## src/rtl/mist_trig_pkg.sv

```systemverilog
// Shared encodings for the MiST frame-dump trigger: FSM states and trigger modes.
package mist_trig_pkg;

    typedef enum logic [1:0] {
        ST_IDLE    = 2'd0,
        ST_ARMED   = 2'd1,
        ST_DUMPING = 2'd2,
        ST_DONE    = 2'd3
    } trig_state_e;

    typedef enum logic [1:0] {
        MODE_IMMEDIATE = 2'd0,
        MODE_FRAME     = 2'd1,
        MODE_DOWNLOAD  = 2'd2,
        MODE_DISABLED  = 2'd3
    } trig_mode_e;

endpackage

```

## src/rtl/mist_sync_edge.sv

```systemverilog
// STAGES-deep synchroniser for one asynchronous bit, plus an edge-detect register.
// Reset loads IDLE_LEVEL everywhere so leaving reset never looks like an edge.
module mist_sync_edge #(
    parameter int   STAGES     = 2,
    parameter logic IDLE_LEVEL = 1'b0
) (
    input  logic clk_i,
    input  logic rst_i,
    input  logic d_i,
    output logic rise_o,
    output logic fall_o
);

    logic [STAGES-1:0] sync_q;
    logic              prev_q;

    always_ff @(posedge clk_i) begin
        if (rst_i) begin
            sync_q <= {STAGES{IDLE_LEVEL}};
            prev_q <= IDLE_LEVEL;
        end else begin
            sync_q <= {sync_q[STAGES-2:0], d_i};
            prev_q <= sync_q[STAGES-1];
        end
    end

    assign rise_o = ~prev_q &  sync_q[STAGES-1];
    assign fall_o =  prev_q & ~sync_q[STAGES-1];

endmodule

```

## src/rtl/mist_frame_trig.sv

```systemverilog
// Frame-dump trigger: counts VGA vsync frames and opens a dump window selected by
// cfg_mode (immediate, frame range, or end of ROM download after a holdoff).
module mist_frame_trig
    import mist_trig_pkg::*;
#(
    parameter logic [31:0] HOLDOFF     = 32'd2000,
    parameter int          SYNC_STAGES = 2
) (
    input  logic        clk,
    input  logic        rst,
    input  logic        vs,
    input  logic        led,
    input  logic [1:0]  cfg_mode,
    input  logic [31:0] cfg_start,
    input  logic [31:0] cfg_stop,
    output logic [31:0] frame_cnt,
    output logic        vs_fall,
    output logic        dump_en,
    output logic        dump_start,
    output logic        dump_stop,
    output logic [1:0]  st
);

    logic        vs_fall_c, vs_rise_c, led_fall_c, led_rise_c;
    logic        unused_rise;

    trig_mode_e  mode_q;
    logic [31:0] start_q, stop_q;
    logic [31:0] frame_cnt_q, frame_cnt_d;
    logic [31:0] hold_q;
    logic        vs_fall_q, dump_en_q, dump_start_q, dump_stop_q;
    trig_state_e st_q, st_d;
    logic        stop_armed;

    mist_sync_edge #(.STAGES(SYNC_STAGES), .IDLE_LEVEL(1'b1)) u_vs_sync (
        .clk_i (clk), .rst_i (rst), .d_i (vs),
        .rise_o(vs_rise_c), .fall_o(vs_fall_c)
    );

    mist_sync_edge #(.STAGES(SYNC_STAGES), .IDLE_LEVEL(1'b0)) u_led_sync (
        .clk_i (clk), .rst_i (rst), .d_i (led),
        .rise_o(led_rise_c), .fall_o(led_fall_c)
    );

    assign unused_rise = vs_rise_c ^ led_rise_c;

    // Configuration is sampled only while reset is held, so a run is immune to live edits.
    always_ff @(posedge clk) begin
        if (rst) begin
            mode_q  <= trig_mode_e'(cfg_mode);
            start_q <= cfg_start;
            stop_q  <= cfg_stop;
        end
    end

    // In frame mode a stop frame at or before the start frame can never be reached in order.
    assign stop_armed  = (stop_q != 32'd0) &&
                         !((mode_q == MODE_FRAME) && (stop_q <= start_q));
    assign frame_cnt_d = vs_fall_c ? frame_cnt_q + 32'd1 : frame_cnt_q;

    always_comb begin
        st_d = st_q;
        case (st_q)
            ST_IDLE: begin
                case (mode_q)
                    MODE_IMMEDIATE: st_d = ST_DUMPING;
                    MODE_FRAME,
                    MODE_DOWNLOAD:  st_d = ST_ARMED;
                    default:        st_d = ST_DONE;
                endcase
            end
            ST_ARMED: begin
                if (mode_q == MODE_FRAME && vs_fall_c && frame_cnt_q == start_q)
                    st_d = ST_DUMPING;
                else if (mode_q == MODE_DOWNLOAD && led_fall_c && hold_q == HOLDOFF)
                    st_d = ST_DUMPING;
            end
            ST_DUMPING: begin
                if (vs_fall_c && stop_armed && frame_cnt_q == stop_q)
                    st_d = ST_DONE;
            end
            default: st_d = ST_DONE;
        endcase
    end

    always_ff @(posedge clk) begin
        if (rst) begin
            st_q         <= ST_IDLE;
            frame_cnt_q  <= 32'd0;
            hold_q       <= 32'd0;
            vs_fall_q    <= 1'b0;
            dump_en_q    <= 1'b0;
            dump_start_q <= 1'b0;
            dump_stop_q  <= 1'b0;
        end else begin
            st_q         <= st_d;
            frame_cnt_q  <= frame_cnt_d;
            hold_q       <= (hold_q == HOLDOFF) ? hold_q : hold_q + 32'd1;
            vs_fall_q    <= vs_fall_c;
            dump_en_q    <= (st_d == ST_DUMPING);
            dump_start_q <= (st_d == ST_DUMPING) && (st_q != ST_DUMPING);
            dump_stop_q  <= (st_q == ST_DUMPING) && (st_d != ST_DUMPING);
        end
    end

    assign frame_cnt  = frame_cnt_q;
    assign vs_fall    = vs_fall_q;
    assign dump_en    = dump_en_q;
    assign dump_start = dump_start_q;
    assign dump_stop  = dump_stop_q;
    assign st         = st_q;

endmodule

```

## config.mk

```make
export PLATFORM = asap7
export DESIGN_NAME = mist_frame_trig
export DESIGN_NICKNAME = d
export VERILOG_FILES = /design/src/rtl/mist_trig_pkg.sv /design/src/rtl/mist_sync_edge.sv /design/src/rtl/mist_frame_trig.sv
export SDC_FILE = /design/constraint.sdc
export NUM_CORES = 1
export LEC_CHECK = 0
export ABC_AREA = 1
export BUFFER_PORTS_ARGS = -buffer_cell BUFx2_ASAP7_75t_R
export CAP_MARGIN = 25
export CORE_UTILIZATION = 40
export CORNER = TC
export DETAILED_ROUTE_END_ITERATION = 10
export SYNTH_ARGS = -nofsm -noshare
export SYNTH_HDL_FRONTEND = slang
export SYNTH_SLANG_ARGS = --single-unit
```

## constraint.sdc

```tcl
# times in ps, capacitances in fF
create_clock -name clk -period 825 [get_ports clk]
set_clock_uncertainty 15 [all_clocks]
set_input_delay 123.75 -clock clk [delete_from_list [all_inputs] [get_ports clk]]
set_output_delay 123.75 -clock clk [all_outputs]
set_load 2 [all_outputs]
```

[Yosys cells after proc, flatten, opt, wreduce, memory -nomap -nowiden]
Index checks and enable logic that the tools add are counted.
Storage, ports and cells
  flip-flop bits (word level): 142
  bits of input ports: 70
  output and inout bits: 38
  logic and storage cells: 51
Operators by class
  $add $sub $neg: 2
  order comparisons: 1
  eq/ne operators: 10
  muxes and demuxes: 5
  bitwise gates (word level): 4
  reduce and logical (&&, ||, !) cells: 15
Operators by type and width (number)
  $add A32 B1 Y32 const B: 2
  $eq A32 B32 Y1: 2
  $eq A32 B11 Y1 const B: 1
  $le A32 B32 Y1: 1
  $reduce_bool A32 Y1: 1
  $logic_and A1 B1 Y1: 10
  $eq A2 B2 Y1 const B: 3
  $mux W2: 3
  $pmux W2 S3: 1
  $eq A2 B1 Y1 const B: 2
  $logic_not A2 Y1: 2
  $ne A2 B2 Y1 const B: 2
  $pmux W2 S2: 1
  $and A1 B1 Y1: 2
  $not A1 Y1: 2
  $reduce_or A2 Y1: 1
  $logic_not A1 Y1: 1

[Longest topological paths before layout]
Gate-level depths: netlist (run 1).
  depth after elaboration: 10
  gate-level depth with buffers: 11
  depth with buffers taken out: 10

[Hierarchy]
Synthesis (run 1) repeated with hierarchy kept, for this count alone.
Unflattened totals
  cell total of the unflattened synthesis: 1041
  area, all modules: 127.750 um2
Modules (own cells, without submodules)
  mist_frame_trig: instances 1, cells each 1018, area each 124.499 um2, seq. area each 39.658 um2
  mist_sync_edge (u_vs_sync): instances 1, cells each 12, area each 1.662 um2, seq. area each 0.875 um2
  mist_sync_edge (u_led_sync): instances 1, cells each 11, area each 1.589 um2, seq. area each 0.875 um2

[Least setup slack after synthesis (run 1)]
Ideal clock, no wire load.
  path type: flip-flop to flip-flop
  from: register hold_q[0]
  to: register hold_q[29]
  setup time: 20.2 ps
  arrival: 283.8 ps
  required time: 789.8 ps
  path slack: 506.0 ps
  stages on the path, launching flop included: 11
  buffers on the path: 0
  period minus slack after synthesis: 319.0 ps
  cell sequence: DFFHQNx1 -> NOR2x2 -> AND3x4 -> NAND2x2 -> NOR2x2 -> AND3x4 -> NAND2x2 -> NOR3x2 -> NAND2x2 -> NAND2x1 -> NOR2x2
On the way
  word-level cells in the longest chain between the ends: 1
  elaborated cells on any way between the ends: 2
  classes of those cells: add/sub (1); eq/ne (1)
RTL lines
  from (decl): line mist_frame_trig.sv:30  | logic [31:0] hold_q;
  from (signal assigned): line mist_frame_trig.sv:98  | hold_q <= (hold_q == HOLDOFF) ? hold_q : hold_q + 32'd1;
  $add A32 B1 Y32 or $eq A32 B11 Y1 (tied branches): line mist_frame_trig.sv:98
Parallel ways exist; a longest one is shown, timed or not.
A chain may end at the register's enable or synchronous reset.

[Final worst setup path (run 1)]
  from: register u_vs_sync.sync_q[1]
  to: register st_q[0] (netlist: st[0])
On the way
  word-level cells in the longest chain between the ends: 6
  elaborated cells on any way between the ends: 9
  classes of those cells: mux (3); bitwise (2); reduce/logical (4)
RTL lines
  from (decl): line mist_sync_edge.sv:14  | logic [STAGES-1:0] sync_q;
  from (signal assigned): line mist_sync_edge.sv:19  | sync_q <= {STAGES{IDLE_LEVEL}};
  from (signal assigned): line mist_sync_edge.sv:22  | sync_q <= {sync_q[STAGES-2:0], d_i};
  $not A1 Y1 *: line mist_sync_edge.sv:28  | assign fall_o = prev_q & ~sync_q[STAGES-1];
  $and A1 B1 Y1 *: line mist_sync_edge.sv:28
  $logic_and A1 B1 Y1 (on tied branches) (2 in series): line mist_frame_trig.sv:79, mist_frame_trig.sv:73
  $mux W2 (on tied branches): line mist_frame_trig.sv:79, mist_frame_trig.sv:73
  $pmux W2 S3 *: line mist_frame_trig.sv:63  | case (st_q)
  to (signal assigned): line mist_frame_trig.sv:96  | st_q <= st_d;
  to (decl): line mist_frame_trig.sv:32  | trig_state_e st_q, st_d;
Mark *: on every way between the ends. The rest lies on a longest branch, timed or not.

==> reports/qor.yml, run 1 <==
outcome:
  run_status: "complete, no violations"
placed_design:
  portBuffers: 107
  gp_congestion: 0.607
  place_ws_ps: 391
  hpwl_mm: 2.19
  dp_cells: 1225
clock_tree:
  clock-sinks: 142
  cts_buffer_depth: 2
  cts_buffers: 17
  clock_latency_ps: 86
  tritoncts: "built"
  h-tree-depth: 4
  root_buffer: "BUFx4"
  cts_resized: 0
  ctsHoldBuffers: 0
  clkTransAtPathRegs_ps: 16
  postCtsSetupRepairBufs: 0
power:
  p_leak_uw: 0.117
  peakVddDrop_v: 0.00168
  powerDensity_nw_per_um2: 3960
critical_path:
  critPathKind: "reg -> reg"
  crit_top_cell: "INVx1"
  critPathSlowestCell: "INVx1"
  start_kind: "register"
  cp_max_fo: 16
  crit_chain: "INVx1, NOR2x1, INVx1, OR4x1, NOR3x1, NAND3x1, AOI21x1, OAI21x1, AND2x2"
  critPathCaptureType: "register"
  arrival_ps: 507
  worstPathRequired_ps: 889
  cpPeakStageDelay_ps: 105
  r2r_cells: 9
final_layout:
  antenna_cells: 0
  fillers: 1652
  layout.cells.non_filler: 1257
  final_common_cell: "NOR2x1"
  final_cell_mix: "144 x NOR2x1, 142 x DFFHQNx1, 114 x INVx1"
  drive_above_1_share_pct: 27.6
  post-route-util_pct: 44.7
  syn_to_final_growth_pct: 10.9
  fin_nets: 1182
route:
  ant_nets: 0
  avgViaCountPerCell: 6.97
  dr.pass1.iters: 4
  drc: 0
  drtIter0Drc: 166
  wire_per_inst_um: 2.22
  routed_wl_mm: 2.79
  vias: 8757
yosys:
  avgSynthCellArea_um2: 0.124
  synth_comb_area_leader: "simple AND/OR/NAND/NOR gates"
  synth_area_um2: 128
  synthDistinctLibCells: 40
  synth-seq-cells: 142
  synth_simple_gate_area_share_pct: 32.1
  syn_nets: 1107
  synth_xor_area_share_pct: 11.0
  synth_fa_ha_area_share_pct: 0
  yosys_warnings: 1
  ys.flop_type: "DFFHQNx1"
  synth_compound_area_share_pct: 17.1
  synthCells: 1037
  synth-seq-area-share_pct: 32.3
  synth-async-reset-ratio_pct: 0
die:
  core-area_um2: 319
  rows: 66
  dieHeight_um: 19.9
  initial_core_util_pct: 40.3
  die_w_um: 19.9
  dieArea_um2: 396
  ios: 108
grt:
  grt_max_degree: 58
  first_global_vias: 8145
  grt_pass1_wl_mm: 4.31
  grt-ovfl-total: 0
  grt.total_usage_pct: 8.85
timing:
  fmax_ghz: 2.26
  relSlewSlack_pct: 32.7
  period_share_pct: 53.7
  worstMarginPinSlew_ps: 215
  hold_viol_final: 0
  fin_ws_ps: 382
  setup_viol: 0
  period_minus_slack_ps: 443
  maxSlewViolCount: 0
  rsz0062_at_grt: "false"
  finalSetupTns_ps: 0
job:
  maxCapViolCount: 0
hold_path:
  holdPathStages: 1
  min_path_type: "reg -> reg"
synthesized netlist by cell type, types with 2 or more instances:
library cell / n / share of area (%)
AND3x1: 54 / 3.7
INVx3: 2 / 0.11
NAND2x1: 93 / 6.3
AOI21x1: 49 / 4.5
OR4x1: 12 / 0.95
XNOR2x2: 27 / 3.4
AND4x1: 36 / 2.9
AND3x2: 3 / 0.24
BUFx3: 10 / 0.68
AND2x2: 18 / 1.2
AOI22x1: 4 / 0.45
AND5x1: 3 / 0.27
XOR2x2: 61 / 7.6
AO22x1: 10 / 1.0
INVx2: 7 / 0.32
BUFx2: 42 / 2.4
DFFHQNx1: 142 / 32
OA21x2: 19 / 1.5
NAND2x2: 6 / 0.68
AOI211x1: 2 / 0.27
OAI21x1: 33 / 3.0
OA211x2: 4 / 0.36
INVx1: 115 / 3.9
NAND3x1: 12 / 1.5
AO21x1: 84 / 5.7
NOR2x2: 10 / 1.1
NOR2x1: 144 / 9.8
NOR3x1: 7 / 0.87
OR3x1: 14 / 0.95
AND3x4: 4 / 0.64
final timing paths:
| kind | slack [ps] | end | from |
|---|---|---|---|
| worst min register to register | 28 | u_vs_sync.sync_q[1] | u_vs_sync.sync_q[0] |
| worst max register to register | 382 | st[0] | u_vs_sync.sync_q[1] |
| worst max-delay path | 382 | st[0] | u_vs_sync.sync_q[1] |
| worst min-delay path | 28 | u_vs_sync.sync_q[1] | u_vs_sync.sync_q[0] |
metal layers:
metal,vias up,GRT usage (%),part of all wire [%],routed length (um)
M1,3529,-,-,-
M2,4773,21.8,44,1240
M3,382,16.5,45,1250
M4,69,2.64,8.1,225
M5,2,2.30,2.5,70
M6,2,0,0,0
M7,-,0,0.14,4
state kept, by name, indices dropped and copies added (netlist names), 2 cells and up:
register,count
frame_cnt,32
hold_q,32
mode_q,2
st,2
start_q,32
stop_q,32
u_led_sync.sync_q,2
u_vs_sync.sync_q,2
cell type report:
class	count	area [um2]	area share (%)
inverter	124	5.60	3.93
timing repair buffer	109	8.02	5.64
sequential	142	41.4	29.1
tap	132	3.85	2.71
clock buffer	28	5.83	4.10
clock inverter	4	0.321	0.225
multi-input combinational	718	77.3	54.3
worst max-delay path: cells and delay by family (launching register included):
kind	cells	cell delay, ps
buf+inv	2	118
flops	1	57
compound gates	2	38
simple gates	5	197
where the power goes:
group          internal, uW  switching [uW]  total (uW)
clock                   149            84.0         233
sequential              216            20.5         236
combinational          49.7            45.1        94.9
total                   414             150         564
cell families after synthesis:
family                 after synthesis
buffers and inverters              177
AO/OA/AOI/OAI                      207
flip-flops                         142
AND/OR/NAND/NOR                    423
XOR/XNOR                            88
stage by stage:
step | total power (uW) | cell area, um2 | hold WS (ps)
final | 564 | 142 | 27.9
after global routing | 578 | 142 | 29.5
after CTS | 567 | 142 | 28.6
after detailed placement | 338 | 136 | 31.4
after global placement | 337 | 136 | 31.7
after floorplan | 324 | 128 | 30.7
(Power assumes the default switching activity.)
==> run 2: changes to the inputs <==
--- a/config.mk
+++ b/config.mk
@@ -5,7 +5,7 @@
 export SDC_FILE = /design/constraint.sdc
 export NUM_CORES = 1
 export LEC_CHECK = 0
-export ABC_AREA = 1
+export ABC_AREA = 0
 export BUFFER_PORTS_ARGS = -buffer_cell BUFx2_ASAP7_75t_R
 export CAP_MARGIN = 25
 export CORE_UTILIZATION = 40
==> constraint.sdc (replaced) <==
# times in ps, capacitances in fF
create_clock -name clk -period 368 [get_ports clk]
set_clock_uncertainty 15 [all_clocks]
set_input_delay 55.2 -clock clk [delete_from_list [all_inputs] [get_ports clk]]
set_output_delay 55.2 -clock clk [all_outputs]
set_load 2 [all_outputs]
==> run 2 against run 1 <==
  * Critical endpoint is now dump_start
  * Cell area shrank 0.94%
  * Sequential power up 120%
  * Setup slack worse by 380 ps
  * Area after synthesis shrank 14%
  * Largest cell class unchanged
  * Cell count decreased by 1.1%
  * Combinational power up 120%
  * Critical path type unchanged
==> reports/qor.yml, run 2 <==
final_layout:
  layout.cells.non_filler: 1243  # -1.1%
  fin_nets: 1179  # -0.25%
  drive_above_1_share_pct: 47.3  # +20 points
  final_cell_mix: "193 x BUFx2, 142 x DFFHQNx1, 94 x INVx1"
  antenna_cells: 0  # unchanged
  syn_to_final_growth_pct: 28.4
  post-route-util_pct: 51.8  # +7.1 points
  final_common_cell: "BUFx2"
clock_tree:
  cts_buffer_depth: 2  # unchanged
  cts_buffers: 17  # unchanged
  clkTransAtPathRegs_ps: 19  # +3 ps
  tritoncts: "built"
  h-tree-depth: 4  # unchanged
  clock-sinks: 142  # unchanged
  root_buffer: "BUFx4"
  cts_resized: 0  # unchanged
  clock_latency_ps: 87  # about the same
route:
  dr.pass1.iters: 4  # unchanged
  drtIter0Drc: 229  # +38%
  avgViaCountPerCell: 7.09  # +1.8%
  routed_wl_mm: 2.92  # +4.8%
  drc: 0  # unchanged
  vias: 8818  # +0.70%
  wire_per_inst_um: 2.35  # +6.0%
  ant_nets: 0  # unchanged
grt:
  grt_max_degree: 97  # +67%
  first_global_vias: 8124  # -0.26%
  m2_usage_pct: 23.5  # +1.7 points
  gr-usage-m4_pct: 3.51  # +0.88 points
  grt-ovfl-total: 0  # unchanged
  grt.total_usage_pct: 10.2  # +1.3 points
  use_m3_pct: 20.4  # +3.9 points
  grt_pass1_wl_mm: 4.35  # +0.83%
  top_usage_layer: "M2"
yosys:
  yosys_warnings: 1  # unchanged
  yosysMostFrequentCell: "DFFHQNx1"
  synth_top_area_share_pct: 37.7  # +5.5 points
  synth-async-reset-ratio_pct: 0  # unchanged
  synth-seq-cells: 142  # unchanged
  ys.flop_type: "DFFHQNx1"
  synthTopCellsByArea: "DFFHQNx1 38%, AND2x2 6.5%, XOR2x2 6.4%, AO21x1 6.1%, XNOR2x2 5.1%"
  synth_common_cells: "142 x DFFHQNx1, 95 x INVx1, 81 x AND2x2"
  synthDistinctLibCells: 37  # -7.5%
  synth_area_leader_cell: "DFFHQNx1"
  synth_area_um2: 110  # -14%
  syn_nets: 899  # -19%
  synth-seq-area-share_pct: 37.7  # +5.5 points
  avgSynthCellArea_um2: 0.132  # +7.0%
  synthCells: 829  # -20%
critical_path:
  crit_top_cell: "OR4x1"
  worstPathRequired_ps: 418  # -471 ps
  critPathKind: "reg -> reg"
  cpPeakStageDelay_ps: 57  # -48 ps
  arrival_ps: 415  # -92 ps
  r2r_cells: 8  # -1
  crit-reg2reg-capture: "dump_start"
  cp.depth: 8  # -1
  critPathSlowestCell: "DFFHQNx1"
  cp_top_family: "simple AND/OR/NAND/NOR gates"
  rrSetupSlack_ps: 2  # -380 ps
  cp_max_fo: 3  # -13
  r2r_start: "frame_cnt[0]"
  start_kind: "register"
  worstSetupEndpoint: "dump_start"
  critPathCaptureType: "register"
  cp-startpoint: "frame_cnt[0]"
  crit_chain: "BUFx3, XOR2x2, OR4x1, OR5x1, OR4x1, OR4x1, OA211x2, AOI211x1"
  crit_buf_inv: 1  # -1
placed_design:
  dp_cells: 1120  # -8.6%
  hpwl_mm: 2.30  # +5.3%
  portBuffers: 107  # unchanged
  gp_congestion: 0.632  # +4.1%
die:
  rows: 61  # -7.6%
  dieArea_um2: 345  # -13%
  ios: 108  # unchanged
  die_w_um: 18.6  # -6.8%
  core-area_um2: 272  # -15%
  initial_core_util_pct: 40.3  # about the same
  dieHeight_um: 18.6  # -6.8%
power:
  p_sw_share_pct: 25.2  # -1.3 points
  p_seq_share_pct: 40.2  # -1.7 points
  pwr-share-comb_pct: 16.4  # -0.4 points
  p_sw_uw: 319  # +110%
  peakVddDrop_v: 0.00572  # +240%
  intPower_uw: 946  # +130%
  powerDensity_nw_per_um2: 8980  # +130%
  clock_power_share_pct: 43.5  # +2.2 points
  p_leak_uw: 0.131  # +12%
job:
  maxCapViolCount: 0  # unchanged
timing:
  finalSetupTns_ps: 0  # unchanged
  hold_viol_final: 0  # unchanged
  relSlewSlack_pct: 49.5  # +17 points
  period_share_pct: 99.3  # +46 points
  maxSlewViolCount: 0  # unchanged
  worstMarginPinSlew_ps: 161  # -54.0 ps
  fmax_ghz: 2.74  # +21%
  rsz0062_at_grt: "true"
  setup_viol: 0  # unchanged
  period_minus_slack_ps: 366  # -77.3 ps
outcome:
  run_status: "complete, no violations"
hold_path:
  min_path_type: "in -> reg"
==> run 2: changes by cell type after synthesis, moves of 20 or more <==
cell | previous run | this run
INVx1 | 115 | 95
NAND2x1 | 93 | 31
AND2x2 | 18 | 81
AOI21x1 | 49 | 1
AND4x1 | 36 | 12
AO22x1 | 10 | 42
NOR2x1 | 144 | 30
==> run 2: logic make-up (layout without fill, tap and decap cells) <==
logic type | after synthesis | after routing | synth area share, %
buf+inv | 125 | 417 | 5.96
xor+xnor | 80 | 80 | 11.7
simple gates | 298 | 298 | 25.4
flops | 142 | 142 | 37.7
fa+ha+maj | 3 | 3 | 0.359
compound gates | 181 | 181 | 18.9
==> run 2: cell type report <==
class	count	area [um2]
Clock buffer	23	5.67
Clock inverter	8	1.47
Fill cell	1424	131
Inverter	96	4.24
Multi-Input combinational cell	562	61.8
Sequential cell	142	41.4
Tap cell	122	3.56
Timing Repair Buffer	290	22.8
==> run 2: stage by stage <==
stage	hold WS (ps)	total power (uW)	instance area, um2	worst slack [ps]
after floorplan	30.7	659	110	-29.7
after global placement	32.8	711	127	7.53
after detailed placement	33.4	711	127	2.94
after CTS	4.87	1270	141	0.472
after global routing	2.43	1290	141	-5.95
final	4.62	1270	141	2.45
==> run 2: power by group through the flow <==
stage,Sequential [uW],Combinational [uW],Clock (uW)
after global placement,523,189,0
final,508,207,550
after floorplan,522,137,0
after CTS,508,205,554
after detailed placement,522,189,0
after global routing,509,216,569
==> run 2: layer usage <==
layer,part of all wire (%),routed length (um)
M2,38,1120
M3,48,1390
M4,11,312
M5,3.2,94
M6,0,0
M7,0,0
==> run 2: how the worst min path moves through the flow <==
stage / cells past startpoint / to / start / slack [ps]
final: 4 / stop_q[27] / cfg_stop[27] / 5
after global routing: 4 / start_q[25] / cfg_start[25] / 2
after CTS: 4 / stop_q[25] / cfg_stop[25] / 5
after global placement: 1 / u_vs_sync.sync_q[1] / u_vs_sync.sync_q[0] / 33
after floorplan: 1 / u_vs_sync.sync_q[1] / u_vs_sync.sync_q[0] / 31
after detailed placement: 1 / u_vs_sync.sync_q[1] / u_vs_sync.sync_q[0] / 33
==> run 2: worst register-to-register path, stage by stage (launching register included) <==
cell and delay (ps):
DFFHQNx1 57, BUFx3 27, XOR2x2 27, OR4x1 36, OR5x1 38, OR4x1 44, OR4x1 40, OA211x2 44
AOI211x1 18
==> run 2: timing repair <==
item                                   CTS  global route
setup buffers                            2             3
endpoints found under the hold margin   68             0
pin swaps                                0             7
setup endpoints to repair                2             4
hold buffers                            87             0
==> run 3: changes to the inputs <==
--- a/config.mk
+++ b/config.mk
@@ -5,7 +5,6 @@
 export SDC_FILE = /design/constraint.sdc
 export NUM_CORES = 1
 export LEC_CHECK = 0
-export ABC_AREA = 0
 export BUFFER_PORTS_ARGS = -buffer_cell BUFx2_ASAP7_75t_R
 export CAP_MARGIN = 25
 export CORE_UTILIZATION = 40
==> constraint.sdc (replaced) <==
# times in ps, capacitances in fF
create_clock -name clk -period 410 [get_ports clk]
set_clock_uncertainty 15 [all_clocks]
set_input_delay 61.5 -clock clk [delete_from_list [all_inputs] [get_ports clk]]
set_output_delay 61.5 -clock clk [all_outputs]
set_load 2 [all_outputs]
==> run 3 against run 2 <==
  * Total power decreased by 16%
  * Global-route usage decreased by 0.27 points
  * First-iteration DRC count increased by 5.7%
  * Critical path depth unchanged
  * Sequential power decreased by 9.1%
  * Cell area decreased by 4.6%
  * Largest cell class unchanged
==> reports/qor.yml, run 3 (synthesized netlist as in run 2, its figures left out) <==
timing:
  maxSlewViolCount: 0  # unchanged
  setup_viol: 0  # unchanged
  fmax_ghz: 2.61  # -4.7%
  finalSetupTns_ps: 0  # unchanged
  period_share_pct: 93.5  # -5.8 points
  rsz0062_at_grt: "false"
  period_minus_slack_ps: 384  # +18.0 ps
  worstMarginPinSlew_ps: 163  # +1.38 ps
  hold_viol_final: 0  # unchanged
  relSlewSlack_pct: 49.1  # -0.43 points
  fin_ws_ps: 26.5  # +24.0 ps
final_layout:
  syn_to_final_growth_pct: 22.5
  final_common_cell: "BUFx2"
  antenna_cells: 0  # unchanged
  drive_above_1_share_pct: 44.3  # -3.0 points
  final_cell_mix: "192 x BUFx2, 142 x DFFHQNx1, 94 x INVx1"
  fin_nets: 1118  # -5.2%
route:
  drtIter0Drc: 242  # +5.7%
  drc: 0  # unchanged
  routed_wl_mm: 2.84  # -2.8%
  avgViaCountPerCell: 7.24  # +2.0%
  dr.pass1.iters: 4  # unchanged
  vias: 8560  # -2.9%
  wire_per_inst_um: 2.40  # +2.1%
  ant_nets: 0  # unchanged
hold_path:
  min_path_type: "in -> reg"
  holdPathStages: 3  # -1
clock_tree:
  clkTransAtPathRegs_ps: 17  # -3 ps
  cts_resized: 0  # unchanged
  h-tree-depth: 4  # unchanged
  tritoncts: "built"
  clock-sinks: 142  # unchanged
  clock_latency_ps: 87  # about the same
  cts_buffer_depth: 2  # unchanged
  cts_buffers: 17  # unchanged
  root_buffer: "BUFx4"
die:
  dieArea_um2: 345  # unchanged
  die_w_um: 18.6  # unchanged
  initial_core_util_pct: 40.3  # unchanged
  dieHeight_um: 18.6  # unchanged
  ios: 108  # unchanged
  rows: 61  # unchanged
  core-area_um2: 272  # unchanged
job:
  maxCapViolCount: 0  # unchanged
grt:
  gr-usage-m4_pct: 3.27  # -0.24 points
  grt-ovfl-total: 0  # unchanged
  first_global_vias: 7756  # -4.5%
  grt_pass1_wl_mm: 4.26  # -2.0%
  grt.total_usage_pct: 9.92  # -0.27 points
  use_m3_pct: 19.6  # -0.85 points
  top_usage_layer: "M2"
  grt_max_degree: 97  # unchanged
  m2_usage_pct: 23.6  # +0.11 points
placed_design:
  gp_congestion: 0.632  # about the same
  hpwl_mm: 2.23  # -3.1%
  portBuffers: 107  # unchanged
  place_ws_ps: 34.5  # +31.6 ps
critical_path:
  start_kind: "register"
  cp_max_fo: 4  # +1
  critPathCaptureType: "register"
  critPathKind: "reg -> reg"
  worstPathRequired_ps: 472  # +54 ps
  r2r_cells: 8  # unchanged
  rrSetupSlack_ps: 26  # +24 ps
  arrival_ps: 446  # +30 ps
power:
  p_leak_uw: 0.119  # -9.1%
  powerDensity_nw_per_um2: 7860  # -12%
  peakVddDrop_v: 0.00416  # -27%
outcome:
  run_status: "complete, no violations"
## run 3: cell types whose count changed in the layout (fill, tap and decap cells not counted), moves of 2 or more
| cell | change |
|---|---|
| BUFx10 | +2 |
| BUFx3 | -57 |
| BUFx6f | -3 |
| INVx5 | +3 |
| BUFx24 | -4 |
## run 3: final cells by class
cell class | count | area, um2
clock buffer | 22 | 4.45
clock inverter | 10 | 1.71
fill | 1347 | 138
inverter | 96 | 4.24
multi-input combinational | 562 | 61.8
sequential | 142 | 41.4
tap | 122 | 3.56
timing repair buffer | 229 | 17.3
## run 3: path summary, 6_finish.rpt
kind                             start                   end
setup / recovery         frame_cnt[15]                 st[0]
hold / removal           cfg_start[29]           start_q[29]
setup reg to reg         frame_cnt[15]                 st[0]
hold reg to reg   u_led_sync.sync_q[0]  u_led_sync.sync_q[1]
## run 3: stage by stage
step                      instance area, um2  total power (uW)  utilization, %  instances  hold WS [ps]
after floorplan                          110               591               -        829          30.7
after CTS                                134              1060            49.4       1181        0.0609
after global routing                     134              1080            49.4       1183          1.80
after detailed placement                 122               628            44.8       1065          31.6
final                                    134              1060            49.4       1183          5.15
after global placement                   122               629            44.8       1065          31.3
## run 3: layer usage
metal	wire [um]	up-vias
M7	0	-
M3	1330	563
M5	72	0
M4	283	87
M6	0	0
M2	1150	4577
M1	-	3333
## run 3: worst max-delay path: stages (launching register included)
cell	delay, ps
DFFHQNx1	54
BUFx3	27
XOR2x2	28
OR4x1	43
OR5x1	49
OR4x1	44
OR4x1	39
OA211x2	42
AO221x1	33
## run 3: power breakdown
group	leakage, uW	switching, uW	total, uW	internal (uW)
Sequential	0.0319	30.4	462	432
Combinational	0.0793	69.8	169	98.9
Clock	0.00799	186	426	240
Total	0.119	286	1060	771
## run 3: timing repair
item                                   4_1_cts  5_1_grt
setup buffers                                0        0
hold buffers                                84        2
endpoints found under the hold margin       67        2
